==> config.mk <==
export PLATFORM = ihp-sg13g2
export DESIGN_NAME = turn_signal_fsm
export DESIGN_NICKNAME = d
export VERILOG_FILES = /design/src/rtl/turn_signal_fsm_pkg.sv /design/src/rtl/tick_divider.sv /design/src/rtl/turn_signal_fsm.sv
export SDC_FILE = /design/constraint.sdc
export NUM_CORES = 1
export LEC_CHECK = 0
export BUFFER_PORTS_ARGS = -buffer_cell sg13g2_buf_2
export CAP_MARGIN = 5
export CELL_PAD_IN_SITES_DETAIL_PLACEMENT = 0
export CELL_PAD_IN_SITES_GLOBAL_PLACEMENT = 1
export CORE_MARGIN = 20
export CORE_UTILIZATION = 28
export DETAILED_ROUTE_END_ITERATION = 16
export PLACE_DENSITY_LB_ADDON = 0.15
export RECOVER_POWER = 50
export SYNTH_ARGS = -nofsm -noshare
export SYNTH_HDL_FRONTEND = slang
export SYNTH_SLANG_ARGS = --single-unit
==> constraint.sdc <==
create_clock -name CLOCK_50 -period 2 [get_ports CLOCK_50]
set_clock_uncertainty 0.15 [all_clocks]
set_input_delay 0.2 -clock CLOCK_50 [delete_from_list [all_inputs] [get_ports CLOCK_50]]
set_output_delay 0.2 -clock CLOCK_50 [all_outputs]
set_load 0.01 [all_outputs]
==> src/rtl/turn_signal_fsm_pkg.sv <==
// rtl/turn_signal_fsm_pkg.sv - shared state encodings and switch-request decode for the turn-signal path
package turn_signal_fsm_pkg;

    typedef enum logic [2:0] {
        IDLE       = 3'b000,
        HAZARDS    = 3'b001,
        TURN_LEFT  = 3'b010,
        TURN_RIGHT = 3'b011
    } state_t;

    // SW[1] = left, SW[0] = right; both together request hazards.
    function automatic state_t decode_req(input logic [1:0] sw);
        state_t req;
        case (sw)
            2'b10:   req = TURN_LEFT;
            2'b01:   req = TURN_RIGHT;
            2'b11:   req = HAZARDS;
            default: req = IDLE;
        endcase
        return req;
    endfunction

endpackage

==> src/rtl/tick_divider.sv <==
// rtl/tick_divider.sv - divides the system clock down to a one-cycle blink tick at TICK_HZ
module tick_divider #(
    parameter int CLK_HZ  = 50000000,
    parameter int TICK_HZ = 4
) (
    input  logic CLOCK_50,
    input  logic reset,
    output logic tick
);

    localparam int DIV = CLK_HZ / TICK_HZ;
    localparam int CW  = (DIV > 2) ? $clog2(DIV) : 1;

    generate
        if (DIV < 2) begin : g_bad_div
            $error("tick_divider: CLK_HZ/TICK_HZ must be at least 2");
        end
    endgenerate

    logic [CW-1:0] r_cnt;
    logic          r_tick;

    // Tick is registered one count early so it is high exactly while count == DIV-1.
    always_ff @(posedge CLOCK_50) begin
        if (reset) begin
            r_cnt  <= '0;
            r_tick <= 1'b0;
        end else begin
            if (r_cnt == CW'(DIV - 1))
                r_cnt <= '0;
            else
                r_cnt <= r_cnt + CW'(1);
            r_tick <= (r_cnt == CW'(DIV - 2));
        end
    end

    assign tick = r_tick;

endmodule

==> src/rtl/turn_signal_fsm.sv <==
// rtl/turn_signal_fsm.sv - switch sync, blink tick and IDLE/HAZARDS/TURN state register for the tail lights
module turn_signal_fsm
    import turn_signal_fsm_pkg::*;
#(
    parameter int CLK_HZ  = 50000000,
    parameter int TICK_HZ = 4
) (
    input  logic       CLOCK_50,
    input  logic       reset,
    input  logic [1:0] SW,
    output logic [2:0] CurrentState,
    output logic [1:0] step,
    output logic       tick
);

    logic       w_tick;
    state_t     w_req;
    logic [1:0] r_sw_meta;
    logic [1:0] r_sw_sync;
    state_t     r_state;
    logic [1:0] r_step;

    tick_divider #(
        .CLK_HZ  (CLK_HZ),
        .TICK_HZ (TICK_HZ)
    ) u_tick_divider (
        .CLOCK_50 (CLOCK_50),
        .reset    (reset),
        .tick     (w_tick)
    );

    assign w_req = decode_req(r_sw_sync);

    always_ff @(posedge CLOCK_50) begin
        if (reset) begin
            r_sw_meta <= 2'b00;
            r_sw_sync <= 2'b00;
            r_state   <= IDLE;
            r_step    <= 2'd0;
        end else begin
            r_sw_meta <= SW;
            r_sw_sync <= r_sw_meta;
            if (w_tick) begin
                case (r_state)
                    IDLE: begin
                        r_state <= w_req;
                        r_step  <= 2'd0;
                    end
                    HAZARDS: begin
                        if (w_req == HAZARDS) begin
                            r_step <= {1'b0, ~r_step[0]};
                        end else begin
                            r_state <= w_req;
                            r_step  <= 2'd0;
                        end
                    end
                    TURN_LEFT, TURN_RIGHT: begin
                        // Hazards cut in at once; any other change waits for the sequence to finish.
                        if (w_req == HAZARDS) begin
                            r_state <= HAZARDS;
                            r_step  <= 2'd0;
                        end else if (r_step == 2'd3) begin
                            r_state <= w_req;
                            r_step  <= 2'd0;
                        end else begin
                            r_step <= r_step + 2'd1;
                        end
                    end
                    default: begin
                        r_state <= IDLE;
                        r_step  <= 2'd0;
                    end
                endcase
            end
        end
    end

    assign CurrentState = r_state;
    assign step         = r_step;
    assign tick         = w_tick;

endmodule

======== Word-level counts from Yosys, hierarchy flattened ========
Cells that the tools add are included.
storage, ports and cells
  flip-flop bits (word level) ............. 34
  output and inout bits ................... 6
  input port bits ......................... 4
operators by class
  equal/unequal tests ..................... 12
  muxes and demuxes ....................... 9
  add/sub/neg operators ................... 2
  reduce and logical (&&, ||, !) cells .... 4
  bitwise gates (word level) .............. 1
operators by type and width
  operator                                        count
  == test 24 bit (second input constant)          2
  adder 24 x 1 -> 24 bit (second input constant)  1
  two-way mux 3 bit                               3
  case mux 3 bit (3 select lines)                 1
  == test 2 bit (second input constant)           3
  == test 3 x 1 -> 1 bit (second input constant)  2
  == test 3 x 2 -> 1 bit (second input constant)  2
  case mux 2 bit (3 select lines)                 1
  two-way mux 2 bit                               2
  case mux 2 bit (2 select lines)                 1
  OR reduction 2 bit                              2
  zero test 3 bit                                 1
  inequality test 3 bit (second input constant)   1
  AND reduction 3 bit                             1
  adder 2 x 1 -> 2 bit (second input constant)    1
  == test 2 x 1 -> 1 bit (second input constant)  1
  inequality test 2 bit (second input constant)   1
  two-way mux 1 bit                               1
  inverter 1 bit                                  1

======== Depth between registers and ports, before layout ========
Gate-level depths: netlist of the first run.
  depth after elaboration ................. 5
  mapped depth ............................ 5
  gate-level depth less buffers ........... 4

======== Modules after synthesis ========
From an unflattened synthesis of the first run, not the netlist that was laid out.
second synthesis, totals
  cell total of the unflattened synthesis .. 182
  area, all modules ....................... 3186.1 um^2
by module, submodules not included
  module           sequential area each (um^2)  times used  area an instance (um^2)  cells each
  tick_divider     1224.7                       1           2505.7                   143
  turn_signal_fsm  391.9                        1           680.4                    39

======== Worst setup path after synthesis of the first run ========
OpenSTA, ideal clock, no wires.
  path kind ............................... register to register
  from .................................... reg u_tick_divider.r_cnt[6]
  to ...................................... reg u_tick_divider.r_cnt[22]
  data arrival time ....................... 1063 ps
  path buffers ............................ 1
  data required time ...................... 1712 ps
  cell stages (with the launch flop) ...... 6
  setup slack ............................. 649 ps
  cells stage by stage .................... dfrbpq_1 > nand4_1 > or4_1 > buf_4 > or3_1 > a221oi_1
on the way
  longest elaborated chain between the ends .. 2
  elaborated cells on any way between the ends .. 3
  classes of those cells .................. add/sub (1); eq/ne (1); reduce/logical (1)
RTL lines
  element                                                                         RTL line            source
  start: declaration                                                              tick_divider.sv:20  logic [CW-1:0] r_cnt;
  start signal: assignment                                                        tick_divider.sv:32  r_cnt <= r_cnt + CW'(1);
  parallel branches: the longest is 2 deep, another holds adder 24 x 1 -> 24 bit  n/a
Parallel ways; which one is timed is not known.
A chain may end at the register's enable or synchronous reset.

======== Final worst setup path of the first run ========
  from .................................... reg u_tick_divider.r_cnt[6]
  to ...................................... reg u_tick_divider.r_cnt[19]
Same word-level chain as after synthesis.

==> results of run 1 <==
[synthesized netlist by cell type]
master / number
inv_1: 5
nor3_2: 1
a221oi_1: 9
buf_1: 8
nor3_1: 15
buf_4: 1
nor2b_1: 4
tiehi: 1
nand4_1: 9
or3_1: 8
xnor2_1: 9
nand2b_1: 1
tielo: 1
nand3_1: 6
a21oi_1: 5
nor2_1: 10
and2_1: 2
and4_1: 4
xor2_1: 6
or4_1: 2
o21ai_1: 12
dfrbpq_1: 33
nand2_1: 7
nor4_1: 6
nand3b_1: 3
[sequential cells by signal (all words and copies together), names as in the netlist]
name	cells
r_sw_sync	2
u_tick_divider.r_cnt	24
r_sw_meta	2
CurrentState	2
u_tick_divider.tick	1
step	2
[cell families (layout without fill, tap and decap cells)]
family                    Yosys count  after routing
AOI/OAI and AO/OA                  26             26
other                               2             34
buffers and inverters              14             42
and+or+nand+nor                    78             78
xor gates and xnor gates           15             15
DFF                                33             33
[per-stage QoR]
| stage | hold slack [ps] | cells | util [%] |
|---|---|---|---|
| floorplan | 96.4 | 200 | - |
| global placement | 99.6 | 209 | 32.8 |
| detailed placement | 101 | 209 | 32.8 |
| CTS | 112 | 228 | 34.9 |
| global route | 124 | 228 | 34.8 |
| finish | 111 | 228 | 34.8 |
[area by class of cell]
class / count / area (um2)
clock buffer: 9 / 131
clock inverter: 7 / 38.1
fill: 682 / 6610
inverter: 5 / 27.2
multi-input combinational: 119 / 1290
sequential: 33 / 1620
tie: 34 / 247
timing repair buffer: 21 / 183
[where the power goes]
| part | internal [uW] | switching [uW] |
|---|---|---|
| Clock | 175 | 160 |
| Combinational | 10.2 | 16.1 |
| Sequential | 901 | 5.80 |
| Total | 1090 | 182 |
[critical path, cell delays in order, from the launching register on]
cell,delay [ps]
dfrbpq_1,230
nand4_1,300
or4_1,340
buf_1,170
or3_1,170
a221oi_1,130
[repair_timing]
item	in CTS	in global routing
hold buffers	3	0
setup buffers	0	0
endpoints found under the hold margin	4	0
[routing by layer]
| layer | up-vias | GRT usage (%) | wire (um) |
|---|---|---|---|
| Metal1 | 727 | - | - |
| Metal2 | 585 | 9.02 | 2650 |
| Metal3 | 12 | 5.88 | 2100 |
| Metal4 | 0 | 0 | 60 |
| Metal5 | - | 0 | 0 |
[how the worst min path moves through the flow]
stage | startpoint | to | slack [ps] | cells after the start
after global routing | r_sw_meta[1] | r_sw_sync[1] | 120 | 1
after CTS | r_sw_meta[0] | r_sw_sync[0] | 110 | 1
after global placement | r_sw_meta[0] | r_sw_sync[0] | 100 | 1
after detailed placement | r_sw_meta[0] | r_sw_sync[0] | 100 | 1
after floorplan | r_sw_meta[0] | r_sw_sync[0] | 100 | 1
final | r_sw_meta[0] | r_sw_sync[0] | 110 | 1
==> impl_metrics.toml, run 1 <==
[drt]
viasPerCell = 5.81
post_drt_wl_per_cell_um = 21.1
drc_errors = 0
drtIter0Drc = 61
wirelength_um = 4810
first_pass_iters = 4
ant_nets = 0
vias = 1324

[sta]
hold_viol_final = 0
period_needed_ps = 1620
timing.final.ws_setup_ps = 376
drv_slew = 0
fanout_violations = 0
tightest_slew_ps = 367
tns_ps = 0
rsz0062_at_grt = "false"
setup_viol = 0
slew_headroom_pct = 85.4
max_freq_ghz = 0.616
finalCritPeriodShare_pct = 81.2

[yosys]
synth.cell_area_mm2 = 0.00302
synthXorXnorAreaFrac_pct = 7.22
synth_comb_area_leader = "simple AND/OR/NAND/NOR gates"
yosysWarnings = 1
synth-compound-area-share_pct = 9.44
ys_types = 25
yosysSeqAreaShare_pct = 53.6
synth-simple-area-share_pct = 26.0
syn_area_per_cell_um2 = 18.0
synthCells = 168
synth_top_area_cell = "dfrbpq_1"
ys_ff_latch = 33
yosysTopAreaCellShare_pct = 53.6
ys_top_cells_by_area = "dfrbpq_1, nor3_1, a221oi_1"
muxShareOfSynthArea_pct = 0

[floorplanning]
die_h_um = 144
fp.coreArea_mm2 = 0.0101
die-width_um = 144
start_util_pct = 29.7
die_area_mm2 = 0.0207
num_rows = 26
pin_count = 10
tapCellCount = 0

[place]
pre_cts_slack_ps = 379
port_buffers = 8
dp_hpwl_um = 3610
placed_area_mm2 = 0.00332
gp_congestion = 0.461

[clock_tree]
numCtsBuffers = 9
clk_pin_slew_ps = 40
insertion_delay_ps = 220
cts_tree = "built"
cts_root_buf = "buf_4"
cts_sinks = 33
htree_levels = 3
ctsResizeCount = 0
cts_buffer_depth = 2

[pwr]
p_leak_uw = 0.418
irDropWorstVdd_v = 0.00362
p_total_uw = 1270
power.density_mw_per_mm2 = 359

[cells_and_area]
drive_gt1_share_pct = 5.26
syn_to_final_growth_pct = 17.0
layout_common_cells = "dfrbpq_1, tiehi, buf_1"
diodes = 0
post-route-cell-area_mm2 = 0.00353
finish.net_count = 227

[grt]
grt_max_degree = 9
grt_pass1_vias = 1386
grt_pass1_wl_um = 8060
gr-total-overflow = 0
track_usage_pct = 3.64
grt_antenna_before_repair = 0

[critical_path]
crit_type = "reg -> reg"
rr_endpoint = "u_tick_divider.r_cnt[19]"
timing.reg2reg.setup_slack_ps = 380
worstSetupEndpointType = "register"
r2r-start = "u_tick_divider.r_cnt[6]"
cp_max_fo = 8
cp-start-kind = "register"
startpoint = "u_tick_divider.r_cnt[6]"
arrival_ps = 1550
worst_ep_required_time_ps = 1930
reg2reg_depth = 5
endpoint = "u_tick_divider.r_cnt[19]"

[run]
maxCapViolations = 0

[hold_path]
hp-class = "reg -> reg"

[outcome]
status = "finished, final reports clean"
Note: power is estimated with default switching activity, not from simulation.
==> run 2: changes to the inputs <==
==> constraint.sdc (replaced) <==
create_clock -name CLOCK_50 -period 1.6 [get_ports CLOCK_50]
set_clock_uncertainty 0.15 [all_clocks]
set_input_delay 0.16 -clock CLOCK_50 [delete_from_list [all_inputs] [get_ports CLOCK_50]]
set_output_delay 0.16 -clock CLOCK_50 [all_outputs]
set_load 0.01 [all_outputs]
==> run 2 against run 1 <==
Compared with the run above: fmax grew 12%; sequential cell count is the same; clock power grew 26%; largest power group unchanged; utilization grew 0.89 points; largest cell class unchanged; highest routed layer unchanged; non-clock buffer count grew 8.
==> impl_metrics.toml, run 2 (synthesis results as in run 1) <==
[sta]
setup_viol = 0
tns_ps = 0
max_freq_ghz = 0.689
tightest_slew_ps = 267
rsz0062_at_grt = "false"
hold_viol_final = 0
period_needed_ps = 1450
slew_headroom_pct = 89.4
timing.final.ws_setup_ps = 149
fanout_violations = 0
finalCritPeriodShare_pct = 90.7
drv_slew = 0

[critical_path]
cp-start-kind = "register"
max_stage_delay_ps = 240
slowest_stage = "dfrbpq_1"
worst_ep_required_time_ps = 1540
cp_max_fo = 6
path_cells = "nand4_1 -> buf_1 -> buf_1 -> or3_1 -> or3_1 -> a221oi_1"
worst-path-buf-inv = 2
arrival_ps = 1390
crit_type = "reg -> reg"
cp_top_family = "simple AND/OR/NAND/NOR gates"
worstSetupEndpointType = "register"

[drt]
metal3_length_um = 2300
drc_errors = 0
first_pass_iters = 4
viasPerCell = 5.79
post_drt_wl_per_cell_um = 21.3
wirelength_um = 5030
ant_nets = 0
wl_metal2_um = 2720
vias = 1366
drtIter0Drc = 66
dr_wl_metal4_um = 15

[hold_path]
hp-class = "reg -> reg"

[floorplanning]
die_area_mm2 = 0.0207
fp.coreArea_mm2 = 0.0101
pin_count = 10
die-width_um = 144
die_h_um = 144
tapCellCount = 0
start_util_pct = 29.7
num_rows = 26

[cells_and_area]
seqCellArea_mm2 = 0.00162
nFillCells = 660
diodes = 0
post-route-cell-area_mm2 = 0.00362
largest_reg_flops = 24
syn_to_final_growth_pct = 20.0
multi_input_area_mm2 = 0.00129
drive_gt1_share_pct = 5.93
layout_common_cells = "dfrbpq_1, tiehi, buf_1"
fin_cells = 236
largest-register = "u_tick_divider.r_cnt"
finish.net_count = 235

[place]
pre_cts_slack_ps = 170
dp_cells = 215
port_buffers = 8
placed_area_mm2 = 0.00338
dp_hpwl_um = 3730
gp_congestion = 0.457

[clock_tree]
cts_tree = "built"
ctsResizeCount = 0
cts_root_buf = "buf_4"
insertion_delay_ps = 230
clk_pin_slew_ps = 40
numCtsBuffers = 9
postCtsSetupBuffers = 0
htree_levels = 3
cts_sinks = 33
cts_buffer_depth = 2

[run]
maxCapViolations = 0

[pwr]
p_leak_uw = 0.417
power.density_mw_per_mm2 = 440
irDropWorstVdd_v = 0.00266

[outcome]
status = "finished, final reports clean"

[grt]
grt_pass1_wl_um = 8680
gr-total-overflow = 0
grt_pass1_vias = 1471
grt_antenna_before_repair = 0
track_usage_pct = 3.91
grt_max_degree = 9
## run 2: metrics by stage
stage | util [%] | power, uW | hold WS [ps]
2_1_floorplan | - | 1170 | 96.4
3_3_place_gp | 33.3 | 1180 | 106
3_5_place_dp | 33.3 | 1180 | 102
4_1_cts | 35.8 | 1610 | 113
5_1_grt | 35.7 | 1660 | 122
6_report | 35.7 | 1590 | 112
## run 2: layout make-up
cell class / instances / share of cell area (%)
Timing Repair Buffer: 29 / 7.57
Clock buffer: 9 / 3.61
Sequential cell: 33 / 44.7
Clock inverter: 7 / 1.05
Inverter: 5 / 0.752
Tie cell: 34 / 6.82
Multi-Input combinational cell: 119 / 35.5
## run 2: per-layer routing
layer	part of all wire, %	vias to the layer above	track usage [%]
Metal5	0	-	0
Metal4	0.30	0	0
Metal3	46	8	6.77
Metal2	54	615	9.11
Metal1	-	743	-
## run 2: what timing repair did
action | CTS | global route
endpoints found under the setup margin | 0 | 0
endpoints found under the hold margin | 5 | 0
hold buffers | 5 | 0
## run 2: report_power, final
group / total [uW] / switching [uW] / internal (uW)
clock: 422 / 203 / 219
combinational: 40.9 / 24.3 / 16.6
sequential: 1130 / 4.56 / 1130
total: 1590 / 232 / 1360
## run 2: worst paths after layout
path                      startpoint                  endpoint  slack, ps  depth (start not counted)
min                     r_sw_meta[0]              r_sw_sync[0]        110                          1
max          u_tick_divider.r_cnt[0]  u_tick_divider.r_cnt[15]        150                          6
max reg2reg  u_tick_divider.r_cnt[0]  u_tick_divider.r_cnt[15]        150                          6
min reg2reg             r_sw_meta[0]              r_sw_sync[0]        110                          1
==> run 3: changes to the inputs <==
--- a/config.mk
+++ b/config.mk
@@ -9,11 +9,12 @@
 export CAP_MARGIN = 5
 export CELL_PAD_IN_SITES_DETAIL_PLACEMENT = 0
 export CELL_PAD_IN_SITES_GLOBAL_PLACEMENT = 1
-export CORE_MARGIN = 20
+export CORE_MARGIN = 18
 export CORE_UTILIZATION = 28
 export DETAILED_ROUTE_END_ITERATION = 16
 export PLACE_DENSITY_LB_ADDON = 0.15
 export RECOVER_POWER = 50
 export SYNTH_ARGS = -nofsm -noshare
 export SYNTH_HDL_FRONTEND = slang
+export SYNTH_HIERARCHICAL = 1
 export SYNTH_SLANG_ARGS = --single-unit
==> run 3 against run 2 <==
Compared with the run above: critical path depth down 2; largest power group unchanged; via count up 4.8%; utilization down 1.1 points; first-iteration DRC count up 53%; largest cell class unchanged; cell count up 5.5%; sequential share of layout area down 1.5 points.
==> impl_metrics.toml, run 3 <==
[outcome]
status = "finished, final reports clean"

[drt]
dr_wl_metal4_um = 66
drtIter0Drc = 101
wirelength_um = 5220
drc_errors = 0
ant_nets = 0
vias = 1431
viasPerCell = 5.75
first_pass_iters = 4
post_drt_wl_per_cell_um = 21.0
wl_metal2_um = 2830
metal3_length_um = 2320

[yosys]
synth_common_cells = "dfrbpq_1, nand2_1, nand3_1, o21ai_1"
yosysWarnings = 4
synth_top_area_cell = "dfrbpq_1"
synth.cell_area_mm2 = 0.00319
synth-compound-area-share_pct = 9.51
synth-simple-area-share_pct = 29.2
synthCells = 182
ys_top_cells_by_area = "dfrbpq_1, a221oi_1, nand3_1"
ys_types = 33
synth_comb_area_leader = "simple AND/OR/NAND/NOR gates"
ys_ff_latch = 33
synth-main-ff-cell = "dfrbpq_1"
yosys.cell_count.top_type = "dfrbpq_1"
synthXorXnorAreaFrac_pct = 5.92
muxShareOfSynthArea_pct = 0.569
yosysSeqAreaShare_pct = 50.7
syn_area_per_cell_um2 = 17.5
yosysTopAreaCellShare_pct = 50.7

[grt]
grt_pass1_wl_um = 8830
track_usage_pct = 3.99
grt_antenna_before_repair = 0
gr-total-overflow = 0
grt_pass1_vias = 1534
grt_max_degree = 9

[floorplanning]
pin_count = 10
num_rows = 27
fp.coreArea_mm2 = 0.0108
die_h_um = 143
die_area_mm2 = 0.0204
start_util_pct = 29.4
die-width_um = 143
tapCellCount = 0

[cells_and_area]
diodes = 0
finish.net_count = 248
nFillCells = 734
largest-register = "u_tick_divider/r_cnt"
layout_common_cells = "dfrbpq_1, tiehi, buf_1"
drive_gt1_share_pct = 7.63
largest_reg_flops = 24
syn_to_final_growth_pct = 17.4
post-route-cell-area_mm2 = 0.00374
seqCellArea_mm2 = 0.00162
multi_input_area_mm2 = 0.00144

[critical_path]
worstSetupEndpointType = "register"
reg2reg_depth = 4
cp-start-kind = "register"
crit_type = "reg -> reg"
cp_max_fo = 6
worst_ep_required_time_ps = 1540
arrival_ps = 1380

[sta]
slew_headroom_pct = 87.9
max_freq_ghz = 0.692
hold_viol_final = 0
setup_viol = 0
tns_ps = 0
rsz0062_at_grt = "false"
tightest_slew_ps = 304
period_needed_ps = 1450
hold_ws_ps = 110
drv_slew = 0
finalCritPeriodShare_pct = 90.3
fanout_violations = 0

[clock_tree]
cts_sinks = 33
cts_tree = "built"
ctsResizeCount = 0
htree_levels = 3
clk_pin_slew_ps = 50
cts_buffer_depth = 2
numCtsBuffers = 9
cts_root_buf = "buf_4"
insertion_delay_ps = 230

[pwr]
p_leak_uw = 0.448
irDropWorstVdd_v = 0.00309
power.density_mw_per_mm2 = 428

[place]
dp_hpwl_um = 3850
gp_congestion = 0.436
port_buffers = 8
placed_area_mm2 = 0.00353

[hold_path]
min_path_cells = 1
hp-class = "reg -> reg"

[run]
maxCapViolations = 0
[run 3: layer usage]
layer,vias up,part of all wire [%],GRT usage (%)
Metal1,786,-,-
Metal2,628,54,10.0
Metal3,17,45,6.36
Metal4,0,1.3,0
Metal5,-,0,0
[run 3: path summary, 6_finish.rpt]
kind                                              start                       end  slack, ps
worst max-delay path            u_tick_divider/r_cnt[8]  u_tick_divider/r_cnt[22]        150
worst min-delay path                       r_sw_meta[0]              r_sw_sync[0]        110
worst max register to register  u_tick_divider/r_cnt[8]  u_tick_divider/r_cnt[22]        150
worst min register to register             r_sw_meta[0]              r_sw_sync[0]        110
[run 3: repair_timing]
| action | CTS | global route |
|---|---|---|
| hold buffers | 3 | 0 |
| setup endpoints to repair | 0 | 8 |
| setup buffers | 0 | 1 |
| endpoints found under the hold margin | 6 | 0 |
[run 3: worst max-delay path, stage by stage, from the launching register on]
cell,delay [ps]
dfrbpq_1,250
nand4_1,270
nor4_1,320
nand3b_1,140
a221oi_1,170
[run 3: area by class of cell]
type,instances,share of cell area [%]
sequential,33,43.2
multi-input combinational,132,38.5
tie,34,6.60
timing repair buffer,29,6.50
clock buffer,9,3.49
clock inverter,7,1.02
inverter,5,0.727
[run 3: cell families after synthesis]
group | count (synthesis)
AOI/OAI and AO/OA | 27
xor gates and xnor gates | 13
buffers and inverters | 14
DFF | 33
muxes | 1
other | 3
and+or+nand+nor | 91
[run 3: where the power goes]
| part | switching (uW) | total, uW | internal [uW] |
|---|---|---|---|
| Clock | 211 | 431 | 219 |
| Combinational | 24.6 | 39.7 | 15.2 |
| Sequential | 5.76 | 1130 | 1130 |
| Total | 242 | 1600 | 1360 |
[run 3: per-stage QoR]
stage | total power, uW | utilization [%] | setup WS, ps | instances
detailed placement | 1180 | 32.6 | 115 | 229
floorplan | 1170 | - | 285 | 213
global route | 1670 | 34.6 | 42.5 | 249
finish | 1600 | 34.6 | 155 | 249
global placement | 1180 | 32.6 | 65.3 | 229
CTS | 1620 | 34.6 | 97.3 | 248
